File: config.mk
export PLATFORM = ihp-sg13g2
export DESIGN_NAME = aurora_cmd_wbmaster
export DESIGN_NICKNAME = d
export VERILOG_FILES = /design/src/rtl/aurora_cmd_wbmaster.sv
export SDC_FILE = /design/constraint.sdc
export NUM_CORES = 1
export LEC_CHECK = 0
export ABC_AREA = 1
export ABC_CLOCK_PERIOD_IN_PS = 1900
export BUFFER_PORTS_ARGS = -buffer_cell sg13g2_buf_4
export CORE_AREA = 20 20 162 165
export CTS_BUF_LIST = sg13g2_buf_4
export DETAILED_ROUTE_END_ITERATION = 7
export DIE_AREA = 0 0 182 185
export PLACE_DENSITY = 0.8
export SYNTH_ARGS = -nofsm -noshare
export SYNTH_HDL_FRONTEND = slang
export SYNTH_SLANG_ARGS = --single-unit
File: constraint.sdc
create_clock -name aclk -period 1.9 [get_ports aclk]
set_input_delay 0.19 -clock aclk [delete_from_list [all_inputs] [get_ports aclk]]
set_output_delay 0.19 -clock aclk [all_outputs]
set_load 0.02 [all_outputs]
File: src/rtl/aurora_cmd_wbmaster.sv
// Executes Aurora address/data command streams as Wishbone classic cycles.
// Read data comes back as a single-word AXI4-Stream response.
module aurora_cmd_wbmaster #(
  parameter int          ADDR_BITS = 22,
  parameter int          TIMEOUT   = 1024,
  parameter logic [31:0] ERR_VALUE = 32'hFFFFFFFF
) (
  input  logic                 aclk,
  input  logic                 aresetn,
  input  logic [31:0]          s_cmd_addr_tdata,
  input  logic                 s_cmd_addr_tvalid,
  output logic                 s_cmd_addr_tready,
  input  logic [31:0]          s_cmd_data_tdata,
  input  logic                 s_cmd_data_tvalid,
  output logic                 s_cmd_data_tready,
  output logic                 wb_cyc_o,
  output logic                 wb_stb_o,
  output logic                 wb_we_o,
  output logic [ADDR_BITS-1:0] wb_adr_o,
  output logic [31:0]          wb_dat_o,
  output logic [3:0]           wb_sel_o,
  input  logic [31:0]          wb_dat_i,
  input  logic                 wb_ack_i,
  input  logic                 wb_err_i,
  output logic [31:0]          m_resp_tdata,
  output logic                 m_resp_tvalid,
  input  logic                 m_resp_tready,
  output logic [15:0]          err_count
);

  localparam int                CNT_W    = $clog2(TIMEOUT);
  localparam logic [CNT_W-1:0]  CNT_LAST = CNT_W'(TIMEOUT - 1);

  typedef enum logic [1:0] {
    ST_IDLE  = 2'd0,
    ST_WRITE = 2'd1,
    ST_READ  = 2'd2
  } state_t;

  state_t           state_r;
  logic [CNT_W-1:0] cnt_r;
  logic             is_read_s;
  logic             addr_ready_s;
  logic             data_ready_s;
  logic             fail_s;
  logic             done_s;
  logic             unused_addr_s;

  assign is_read_s     = s_cmd_addr_tdata[31];
  assign unused_addr_s = ^s_cmd_addr_tdata;
  assign wb_sel_o      = 4'hF;

  assign s_cmd_addr_tready = addr_ready_s;
  assign s_cmd_data_tready = data_ready_s;

  // Accept a command only from IDLE; writes pop both streams together, reads need a free response slot.
  always_comb begin
    addr_ready_s = 1'b0;
    data_ready_s = 1'b0;
    if (aresetn && (state_r == ST_IDLE) && s_cmd_addr_tvalid) begin
      if (is_read_s) begin
        addr_ready_s = !m_resp_tvalid;
      end else begin
        addr_ready_s = s_cmd_data_tvalid;
        data_ready_s = s_cmd_data_tvalid;
      end
    end else begin
      addr_ready_s = 1'b0;
      data_ready_s = 1'b0;
    end
  end

  // Bus termination: err beats ack, and ack beats a same-cycle timeout.
  always_comb begin
    fail_s = wb_err_i || (!wb_ack_i && (cnt_r == CNT_LAST));
    done_s = wb_ack_i || fail_s;
  end

  // Command FSM, Wishbone master outputs, response slot and error counter.
  always_ff @(posedge aclk) begin
    if (!aresetn) begin
      state_r       <= ST_IDLE;
      cnt_r         <= {CNT_W{1'b0}};
      wb_cyc_o      <= 1'b0;
      wb_stb_o      <= 1'b0;
      wb_we_o       <= 1'b0;
      wb_adr_o      <= {ADDR_BITS{1'b0}};
      wb_dat_o      <= 32'd0;
      m_resp_tvalid <= 1'b0;
      m_resp_tdata  <= 32'd0;
      err_count     <= 16'd0;
    end else begin
      if (m_resp_tvalid && m_resp_tready) begin
        m_resp_tvalid <= 1'b0;
      end
      case (state_r)
        ST_IDLE: begin
          if (addr_ready_s) begin
            wb_adr_o <= s_cmd_addr_tdata[ADDR_BITS-1:0];
            wb_cyc_o <= 1'b1;
            wb_stb_o <= 1'b1;
            cnt_r    <= {CNT_W{1'b0}};
            if (is_read_s) begin
              wb_we_o <= 1'b0;
              state_r <= ST_READ;
            end else begin
              wb_we_o  <= 1'b1;
              wb_dat_o <= s_cmd_data_tdata;
              state_r  <= ST_WRITE;
            end
          end
        end
        ST_WRITE, ST_READ: begin
          if (done_s) begin
            wb_cyc_o <= 1'b0;
            wb_stb_o <= 1'b0;
            state_r  <= ST_IDLE;
            // The slot is guaranteed empty here: reads only start when tvalid is low.
            if (state_r == ST_READ) begin
              m_resp_tvalid <= 1'b1;
              m_resp_tdata  <= fail_s ? ERR_VALUE : wb_dat_i;
            end
            if (fail_s && (err_count != 16'hFFFF)) begin
              err_count <= err_count + 16'd1;
            end
          end else begin
            cnt_r <= cnt_r + CNT_W'(1);
          end
        end
        default: begin
          state_r  <= ST_IDLE;
          wb_cyc_o <= 1'b0;
          wb_stb_o <= 1'b0;
        end
      endcase
    end
  end

endmodule

==> impl_metrics.json, run 1 <==
{
  "status": "complete, but fails checks",
  "violations": "max-fanout violations",
  "drv_fanout": 1,
  "layout-drive-gt1-share_pct": 27.6,
  "synthXorXnorAreaFrac_pct": 0.882,
  "coreArea_mm2": 0.0198,
  "place_ws_ns": 0.0929,
  "clk_latency_ns": 0.38,
  "p_clk_share_pct": 29.5,
  "post_drt_wl_per_cell_um": 25.3,
  "synth.largest_area_cell": "dfrbpq_1",
  "p_sw_mw": 1.04,
  "rsz0062_at_grt": "no",
  "synth_warnings": 1,
  "grt-ovfl-total": 0,
  "setup_viol": 0,
  "relSlewSlack_pct": 88.4,
  "cts_tree": "done",
  "grt_pass1_wl_um": 38200,
  "cp_data_arrival_time_ns": 1.54,
  "gp_congestion": 0.594,
  "metal4WireLength_um": 847,
  "initial_core_util_pct": 49.9,
  "cap_violations": 0,
  "ys_types": 26,
  "yosysSeqAreaShare_pct": 58.0,
  "critPathMaxFanout": 8,
  "final_common_cell": "buf_4",
  "critPathKind": "reg -> out",
  "startpoint_type": "flop",
  "syn_area_mm2": 0.00987,
  "clockBufferDepth": 3,
  "final_cell_mix": "buf_4 (250), tiehi (121), dfrbpq_1 (117)",
  "rows": 37,
  "ios": 215,
  "cts_sinks": 117,
  "final.setup_skew_ns": 0.0157,
  "ys_seq_elements": 117,
  "grt_max_degree": 17,
  "drt-total-wl_um": 26700,
  "sequentialPowerShare_pct": 61.0,
  "synth-main-ff-cell": "dfrbpq_1",
  "cts_buffers": 49,
  "required_ns": 1.71,
  "period_needed_ns": 1.73,
  "hold_viol": 0,
  "ir_worst_vdd_mv": 7.73,
  "diodes": 0,
  "fin_crit_sh_pct": 91.1,
  "hp-class": "in -> reg",
  "die_h_um": 185,
  "p_leak_nw": 413,
  "fmax_mhz": 578,
  "die_area_mm2": 0.0337,
  "swShare_pct": 18.1,
  "vias": 5451,
  "synth-simple-area-share_pct": 15.5,
  "dr.pass1.iters": 4,
  "synthTopCellsByArea": "dfrbpq_1 (58%), o21ai_1 (8.4%), a21oi_1 (6.9%)",
  "dr_wl_metal3_um": 11300,
  "hpwlAfterDp_um": 19400,
  "die_w_um": 182,
  "synth_compound_area_share_pct": 15.8,
  "final_nets": 1152,
  "drc": 0,
  "ctsHtreeMaxLevel": 5,
  "antenna_left": 0,
  "clk_pin_slew_ns": 0.04,
  "num_tap_cells": 0,
  "layout_setup_ws_ns": 0.170,
  "drt_iter0_drc": 398,
  "yosysTopAreaCellShare_pct": 58.0,
  "clockRootBuffer": "buf_4",
  "worst_pin_slew_ns": 0.291,
  "portBuffers": 201,
  "p_total_mw": 5.71,
  "power_density_mw_per_mm2": 374,
  "post_drt_via_cell_ratio": 5.15,
  "antenna_found_initial": 0,
  "synth_area_per_cell_um2": 16.2,
  "tns_ns": 0,
  "grt_use_total_pct": 10.0,
  "combPwrFrac_pct": 9.5,
  "metal2Wirelength_um": 14500,
  "grt_pass1_vias": 5349,
  "end_kind": "output port",
  "holdWs_ns": 0.0213,
  "synth_comb_area_leader": "compound AO/OA/AOI/OAI gates",
  "slew_viol_final": 0,
  "p_int_mw": 4.68,
  "postSynthCellCount": 609,
  "area_growth_pct": 54.6,
  "synthMuxAreaShare_pct": 0
}
[worst paths after layout]
path | to | cells past startpoint | start | slack [ns]
setup / recovery | s_cmd_data_tready | 10 | state_r[0] | 0.17
hold / removal | wb_dat_o[3] | 3 | s_cmd_data_tdata[3] | 0.02
setup reg to reg | cnt_r[3] | 16 | cnt_r[0] | 0.18
hold reg to reg | wb_dat_o[21] | 2 | wb_dat_o[21] | 0.29
[state kept, by name, summed over array words and instances (netlist names)]
| name | cells |
|---|---|
| m_resp_tdata | 32 |
| m_resp_tvalid | 1 |
| cnt_r | 10 |
| wb_we_o | 1 |
| wb_dat_o | 32 |
| err_count | 16 |
| wb_stb_o | 1 |
| wb_adr_o | 22 |
| state_r | 2 |
[power by group through the flow]
| stage | logic (mW) | registers (mW) | clock network [mW] |
|---|---|---|---|
| finish | 0.543 | 3.49 | 1.68 |
| detailed placement | 0.457 | 3.52 | 0 |
| global route | 0.583 | 3.49 | 1.83 |
| global placement | 0.445 | 3.51 | 0 |
| floorplan | 0.164 | 3.55 | 0 |
| CTS | 0.492 | 3.48 | 1.67 |
[Yosys cell counts (3+ instances only)]
cell,number
nor3_1,40
a21oi_1,75
buf_1,30
a21oi_2,4
nor2_2,11
inv_2,5
inv_1,86
nor3_2,3
o21ai_1,91
nand2b_1,3
nand3_1,16
xnor2_1,6
dfrbpq_1,117
nand2_1,41
nand2_2,5
buf_4,6
nor2_1,52
buf_2,6
[cell type report]
type	count	area, µm²
clock buffers	49	711
fillers	816	4530
multi-input cells	355	3200
repair buffers	314	4180
clock inverters	11	59.9
tie cells	121	878
inverters	91	504
flip-flops and latches	117	5730
[routing by layer]
metal | share of wire [%] | up-vias | track usage [%]
Metal4 | 3.2 | 2 | 0.407
Metal5 | 0.0075 | - | 0
Metal1 | - | 2841 | -
Metal2 | 54 | 2458 | 26.0
Metal3 | 42 | 150 | 15.2
[through the flow]
step	cell area, µm²	std cells	utilization (%)
3_5_place_dp	13600	945	68.9
6_report	15300	1058	77.1
5_1_grt	15300	1058	77.1
4_1_cts	14800	1029	74.8
2_1_floorplan	10700	729	-
3_3_place_gp	13600	945	68.9
[cell families after synthesis]
logic type / Yosys count
simple gates: 179
compound gates: 170
buf+inv: 136
flops: 117
xor+xnor: 6
other cells: 1
[worst max-delay path: stages (launching register included)]
cell	delay, ns
dfrbpq_1	0.18
inv_1	0.04
nand2_1	0.10
nor3_2	0.10
nand2_1	0.09
buf_2	0.13
buf_2	0.12
buf_2	0.12
buf_2	0.11
inv_1	0.05
buf_4	0.10
[timing repair]
action                                  in CTS  in global routing
hold endpoints to repair                    24                 23
gates resized for setup                      0                 12
hold buffers                                24                 23
endpoints found under the setup margin       0                 54
setup buffers                                0                  6
(Power assumes the default switching activity.)
==> run 2, diff against run 1 <==
ABC_CLOCK_PERIOD_IN_PS = 1800   (was 1900)
GPL_ROUTABILITY_DRIVEN = 0   (was default)
clock period = 1.8 ns   (was 1.9 ns; I/O delays follow)
==> impl_metrics.json, run 2 (synthesis gave the netlist of run 1 again) <==
{
  "post_drt_wl_per_cell_um": 25.1,
  "crit_family": "simple AND/OR/NAND/NOR gates",
  "ios": 215,
  "rows": 37,
  "grt_max_degree": 17,
  "grt-ovfl-total": 0,
  "clk_pin_slew_ns": 0.04,
  "clk_latency_ns": 0.39,
  "cap_violations": 0,
  "slowest_stage": "dfrbpq_1",
  "final_common_cell": "buf_4",
  "hold_depth": 3,
  "p_total_mw": 6.03,
  "grt_use_total_pct": 10.1,
  "dr.pass1.iters": 4,
  "die_area_mm2": 0.0337,
  "cts_sinks": 117,
  "post_dp_cell_area_mm2": 0.0137,
  "ir_worst_vdd_mv": 7.94,
  "area_growth_pct": 57.4,
  "hpwlAfterDp_um": 19100,
  "power_density_mw_per_mm2": 388,
  "grt_pass1_wl_um": 38700,
  "die_w_um": 182,
  "grt_pass1_vias": 5493,
  "period_needed_ns": 1.70,
  "diodes": 0,
  "setup_viol": 0,
  "cts_buffers": 49,
  "slew_viol_final": 0,
  "final.setup_skew_ns": 0.0175,
  "vias": 5487,
  "hp-class": "in -> reg",
  "holdPathEnd": "wb_dat_o[16]",
  "fin_crit_sh_pct": 94.7,
  "end_kind": "flop",
  "required_ns": 2.05,
  "initial_core_util_pct": 49.9,
  "drv_fanout": 1,
  "relSlewSlack_pct": 88.7,
  "critPathKind": "reg -> reg",
  "hold_viol": 0,
  "coreArea_mm2": 0.0198,
  "portBuffers": 201,
  "r2r_start": "err_count[1]",
  "clockRootBuffer": "buf_4",
  "metal2Wirelength_um": 14500,
  "drc": 0,
  "clockBufferDepth": 3,
  "r2r_cells": 12,
  "p_leak_nw": 409,
  "drt_iter0_drc": 340,
  "dr_wl_metal3_um": 11700,
  "reg_top3": "m_resp_tdata x32, wb_dat_o x32, wb_adr_o x22",
  "antenna_left": 0,
  "crit_chain": "nand2_2 -> nor3_2 -> nand4_1 -> nor3_2 -> nand4_1 -> nor3_2 -> nand3_1 -> buf_4 -> buf_1 -> nand3_1 -> nand2_2 -> nor2_2",
  "final_cell_area_mm2": 0.0155,
  "layout_setup_ws_ns": 0.0956,
  "drt-total-wl_um": 26800,
  "path_common_cell": "nor3_2",
  "fmax_mhz": 587,
  "status": "complete, but fails checks",
  "metal4WireLength_um": 717,
  "cp_data_arrival_time_ns": 1.96,
  "antenna_found_initial": 0,
  "critPathMaxFanout": 7,
  "cts_tree": "done",
  "utilization_pct": 78.5,
  "startpoint_type": "flop",
  "ctsHtreeMaxLevel": 5,
  "worst_pin_slew_ns": 0.283,
  "num_tap_cells": 0,
  "max_stage_delay_ns": 0.21,
  "post_drt_via_cell_ratio": 5.12,
  "path_buf_inv": 2,
  "r2r_slack_ns": 0.1,
  "violations": "max-fanout violations",
  "layout-drive-gt1-share_pct": 28.0,
  "hp-start": "s_cmd_data_tdata[16]",
  "final_cell_mix": "buf_4 (253), tiehi (121), dfrbpq_1 (117)",
  "place_ws_ns": -0.00164,
  "final_nets": 1165,
  "dr.max_layer_used": "Metal4",
  "die_h_um": 185,
  "r2r_end": "err_count[8]"
}
-- run 2: cell count changes in the layout (fill, tap and decap cells not counted), sizes merged --
cell         previous run  this run
buf                   316       315
dlygate4sd3            47        61
-- run 2: tightest hold or removal path: stages --
cell and delay (ns):
buf_4 0.06, o21ai_1 0.09, a21oi_1 0.04
-- run 2: layer usage --
metal	GRT usage, %	vias up
Metal1	-	2861
Metal2	25.7	2496
Metal3	15.9	130
Metal4	0.109	0
Metal5	0	-
-- run 2: layout make-up --
cell class,count,area [µm²]
multi-input combinational,355,3230
clock buffer,49,711
timing repair buffer,327,4420
sequential,117,5730
clock inverter,11,59.9
tie,121,878
inverter,91,512
fill,759,4260
-- run 2: repair_timing --
action	in CTS	in global routing
setup buffers	1	4
pin swaps	0	2
hold endpoints to repair	33	28
gates cloned	0	0
endpoints found under the setup margin	10	55
hold buffers	33	28
gates resized for setup	2	14
-- run 2: how the worst max path moves through the flow --
stage,cells after the start,start,to
final,12,err_count[1],err_count[8]
after CTS,15,cnt_r[1],m_resp_tdata[20]
after global placement,11,err_count[1],err_count[8]
after global routing,9,state_r[0],s_cmd_data_tready
after detailed placement,15,cnt_r[0],m_resp_tdata[27]
after floorplan,12,err_count[1],err_count[8]
-- run 2: where the power goes --
group,switching (mW),internal [mW]
Clock,0.745,1.01
Sequential,0.0422,3.64
Combinational,0.289,0.309
Total,1.08,4.96
-- run 2: stage by stage --
stage	std cells	setup TNS (ns)	hold WS, ns
3_5_place_dp	945	-0.00201	0.281
2_1_floorplan	729	0	0.276
5_1_grt	1071	-0.0938	-0.00523
3_3_place_gp	945	0	0.278
6_report	1071	0	0.0211
4_1_cts	1039	0	0.000109
==> run 3, diff against run 2 <==
BUFFER_PORTS_ARGS = default   (was -buffer_cell sg13g2_buf_4)
DONT_BUFFER_PORTS = 1   (was default)
PLACE_DENSITY = 0.67   (was 0.8)
==> impl_metrics.json, run 3 (synthesis gave the netlist of run 1 again) <==
{
  "critPathKind": "reg -> reg",
  "cap_violations": 0,
  "cp_data_arrival_time_ns": 1.94,
  "hp-class": "in -> reg",
  "status": "complete, but fails checks",
  "path_common_cell": "nor3_2",
  "die_h_um": 185,
  "r2r_end": "err_count[8]",
  "num_tap_cells": 0,
  "grt_pass1_wl_um": 36000,
  "area_growth_pct": 37.4,
  "holdPathEnd": "wb_we_o",
  "clockRootBuffer": "buf_4",
  "coreArea_mm2": 0.0198,
  "rsz0062_at_grt": "yes",
  "ctsHtreeMaxLevel": 5,
  "fin_crit_sh_pct": 94.3,
  "fmax_mhz": 589,
  "placed_cells": 740,
  "post_drt_via_cell_ratio": 5.45,
  "cts_tree": "done",
  "die_area_mm2": 0.0337,
  "diodes": 0,
  "final.setup_skew_ns": 0.00801,
  "die_w_um": 182,
  "hold_viol": 0,
  "violations": "max-fanout violations",
  "clockBufferDepth": 3,
  "ios": 215,
  "tns_ns": 0,
  "reg_top3": "m_resp_tdata x32, wb_dat_o x32, wb_adr_o x22",
  "rows": 37,
  "vias": 5092,
  "grt_pass1_vias": 5009,
  "r2r_slack_ns": 0.10,
  "p_leak_nw": 477,
  "startpoint_type": "flop",
  "slowest_stage": "nand4_1",
  "antenna_left": 0,
  "r2r_start": "err_count[0]",
  "initial_core_util_pct": 49.9,
  "required_ns": 2.05,
  "hpwlAfterDp_um": 15900,
  "final_common_cell": "tiehi",
  "slew_viol_final": 0,
  "max_stage_delay_ns": 0.20,
  "cts_sinks": 117,
  "drv_fanout": 1,
  "antenna_found_initial": 0,
  "drc": 0,
  "post_drt_wl_per_cell_um": 26.3,
  "hp-start": "s_cmd_data_tvalid",
  "critPathMaxFanout": 6,
  "end_kind": "flop",
  "grt-ovfl-total": 0,
  "final_cell_mix": "tiehi (121), dfrbpq_1 (114), dlygate4sd3_1 (108)",
  "final_nets": 1028,
  "cts_buffers": 49,
  "ir_worst_vdd_mv": 7.99,
  "setup_viol": 0,
  "grt_use_total_pct": 9.41,
  "worst_pin_slew_ns": 0.253,
  "grt_max_degree": 82,
  "dr.pass1.iters": 4,
  "drt-total-wl_um": 24600,
  "period_needed_ns": 1.70,
  "fillCellCount": 943,
  "utilization_pct": 68.5,
  "portBuffers": 0,
  "clk_pin_slew_ns": 0.04,
  "r2r_cells": 12,
  "crit_chain": "nand2_2 -> nor3_2 -> nand4_1 -> nor3_2 -> nand4_1 -> nor3_2 -> nand3_1 -> buf_2 -> buf_8 -> nand3_1 -> nand2_2 -> nor2_2",
  "drt_iter0_drc": 287,
  "relSlewSlack_pct": 89.9,
  "fin_cells": 934,
  "layout-drive-gt1-share_pct": 12.6,
  "clk_latency_ns": 0.37,
  "hold_depth": 4,
  "power_density_mw_per_mm2": 433,
  "holdWs_ns": 0.0474
}
==> run 3: power breakdown <==
group | internal (mW) | switching [mW]
registers | 3.64 | 0.0996
logic | 0.199 | 0.190
clock network | 1.01 | 0.740
total | 4.85 | 1.03
==> run 3: metrics by stage <==
stage	instance area [µm²]	power, mW	setup slack, ns
6_report	13600	5.88	0.102
5_1_grt	13600	6.08	-0.0598
4_1_cts	13200	5.86	0.00995
3_5_place_dp	10700	3.96	0.0334
3_3_place_gp	10700	3.95	0.134
2_1_floorplan	10700	3.92	0.182
==> run 3: layout make-up <==
type,count,area (µm²),area share (%)
inverter,91,508,3.75
multi-input combinational,355,3260,24.0
clock buffer,49,711,5.24
timing repair buffer,190,2410,17.8
tie,121,878,6.47
clock inverter,11,59.9,0.441
sequential,117,5740,42.3
==> run 3: what timing repair did <==
item,in CTS,in global routing
hold buffers,108,0
setup buffers,0,13
endpoints found under the hold margin,102,0
resized for setup,0,33
endpoints found under the setup margin,0,71
==> run 3: metal layers <==
layer	global-route usage, %	vias up	wire, µm
Metal4	0	11	717
Metal5	0	-	36
Metal3	14.5	143	10500
Metal2	24.5	2339	13300
Metal1	-	2599	-
==> run 3: worst max-delay path by stage <==
stage | end | depth (start not counted) | slack (ns) | start
floorplan | err_count[8] | 12 | 0.18 | err_count[1]
global placement | err_count[8] | 12 | 0.13 | err_count[1]
detailed placement | m_resp_tdata[19] | 15 | 0.03 | cnt_r[1]
CTS | err_count[1] | 3 | 0.01 | aresetn
global route | err_count[5] | 12 | -0.06 | err_count[0]
finish | err_count[8] | 12 | 0.10 | err_count[0]
==> run 3: worst max-delay path, delay by kind of cell (launching register included) <==
kind          cells  cell delay [ns]
simple gates     10             1.14
flops             1             0.19
buf+inv           2             0.22
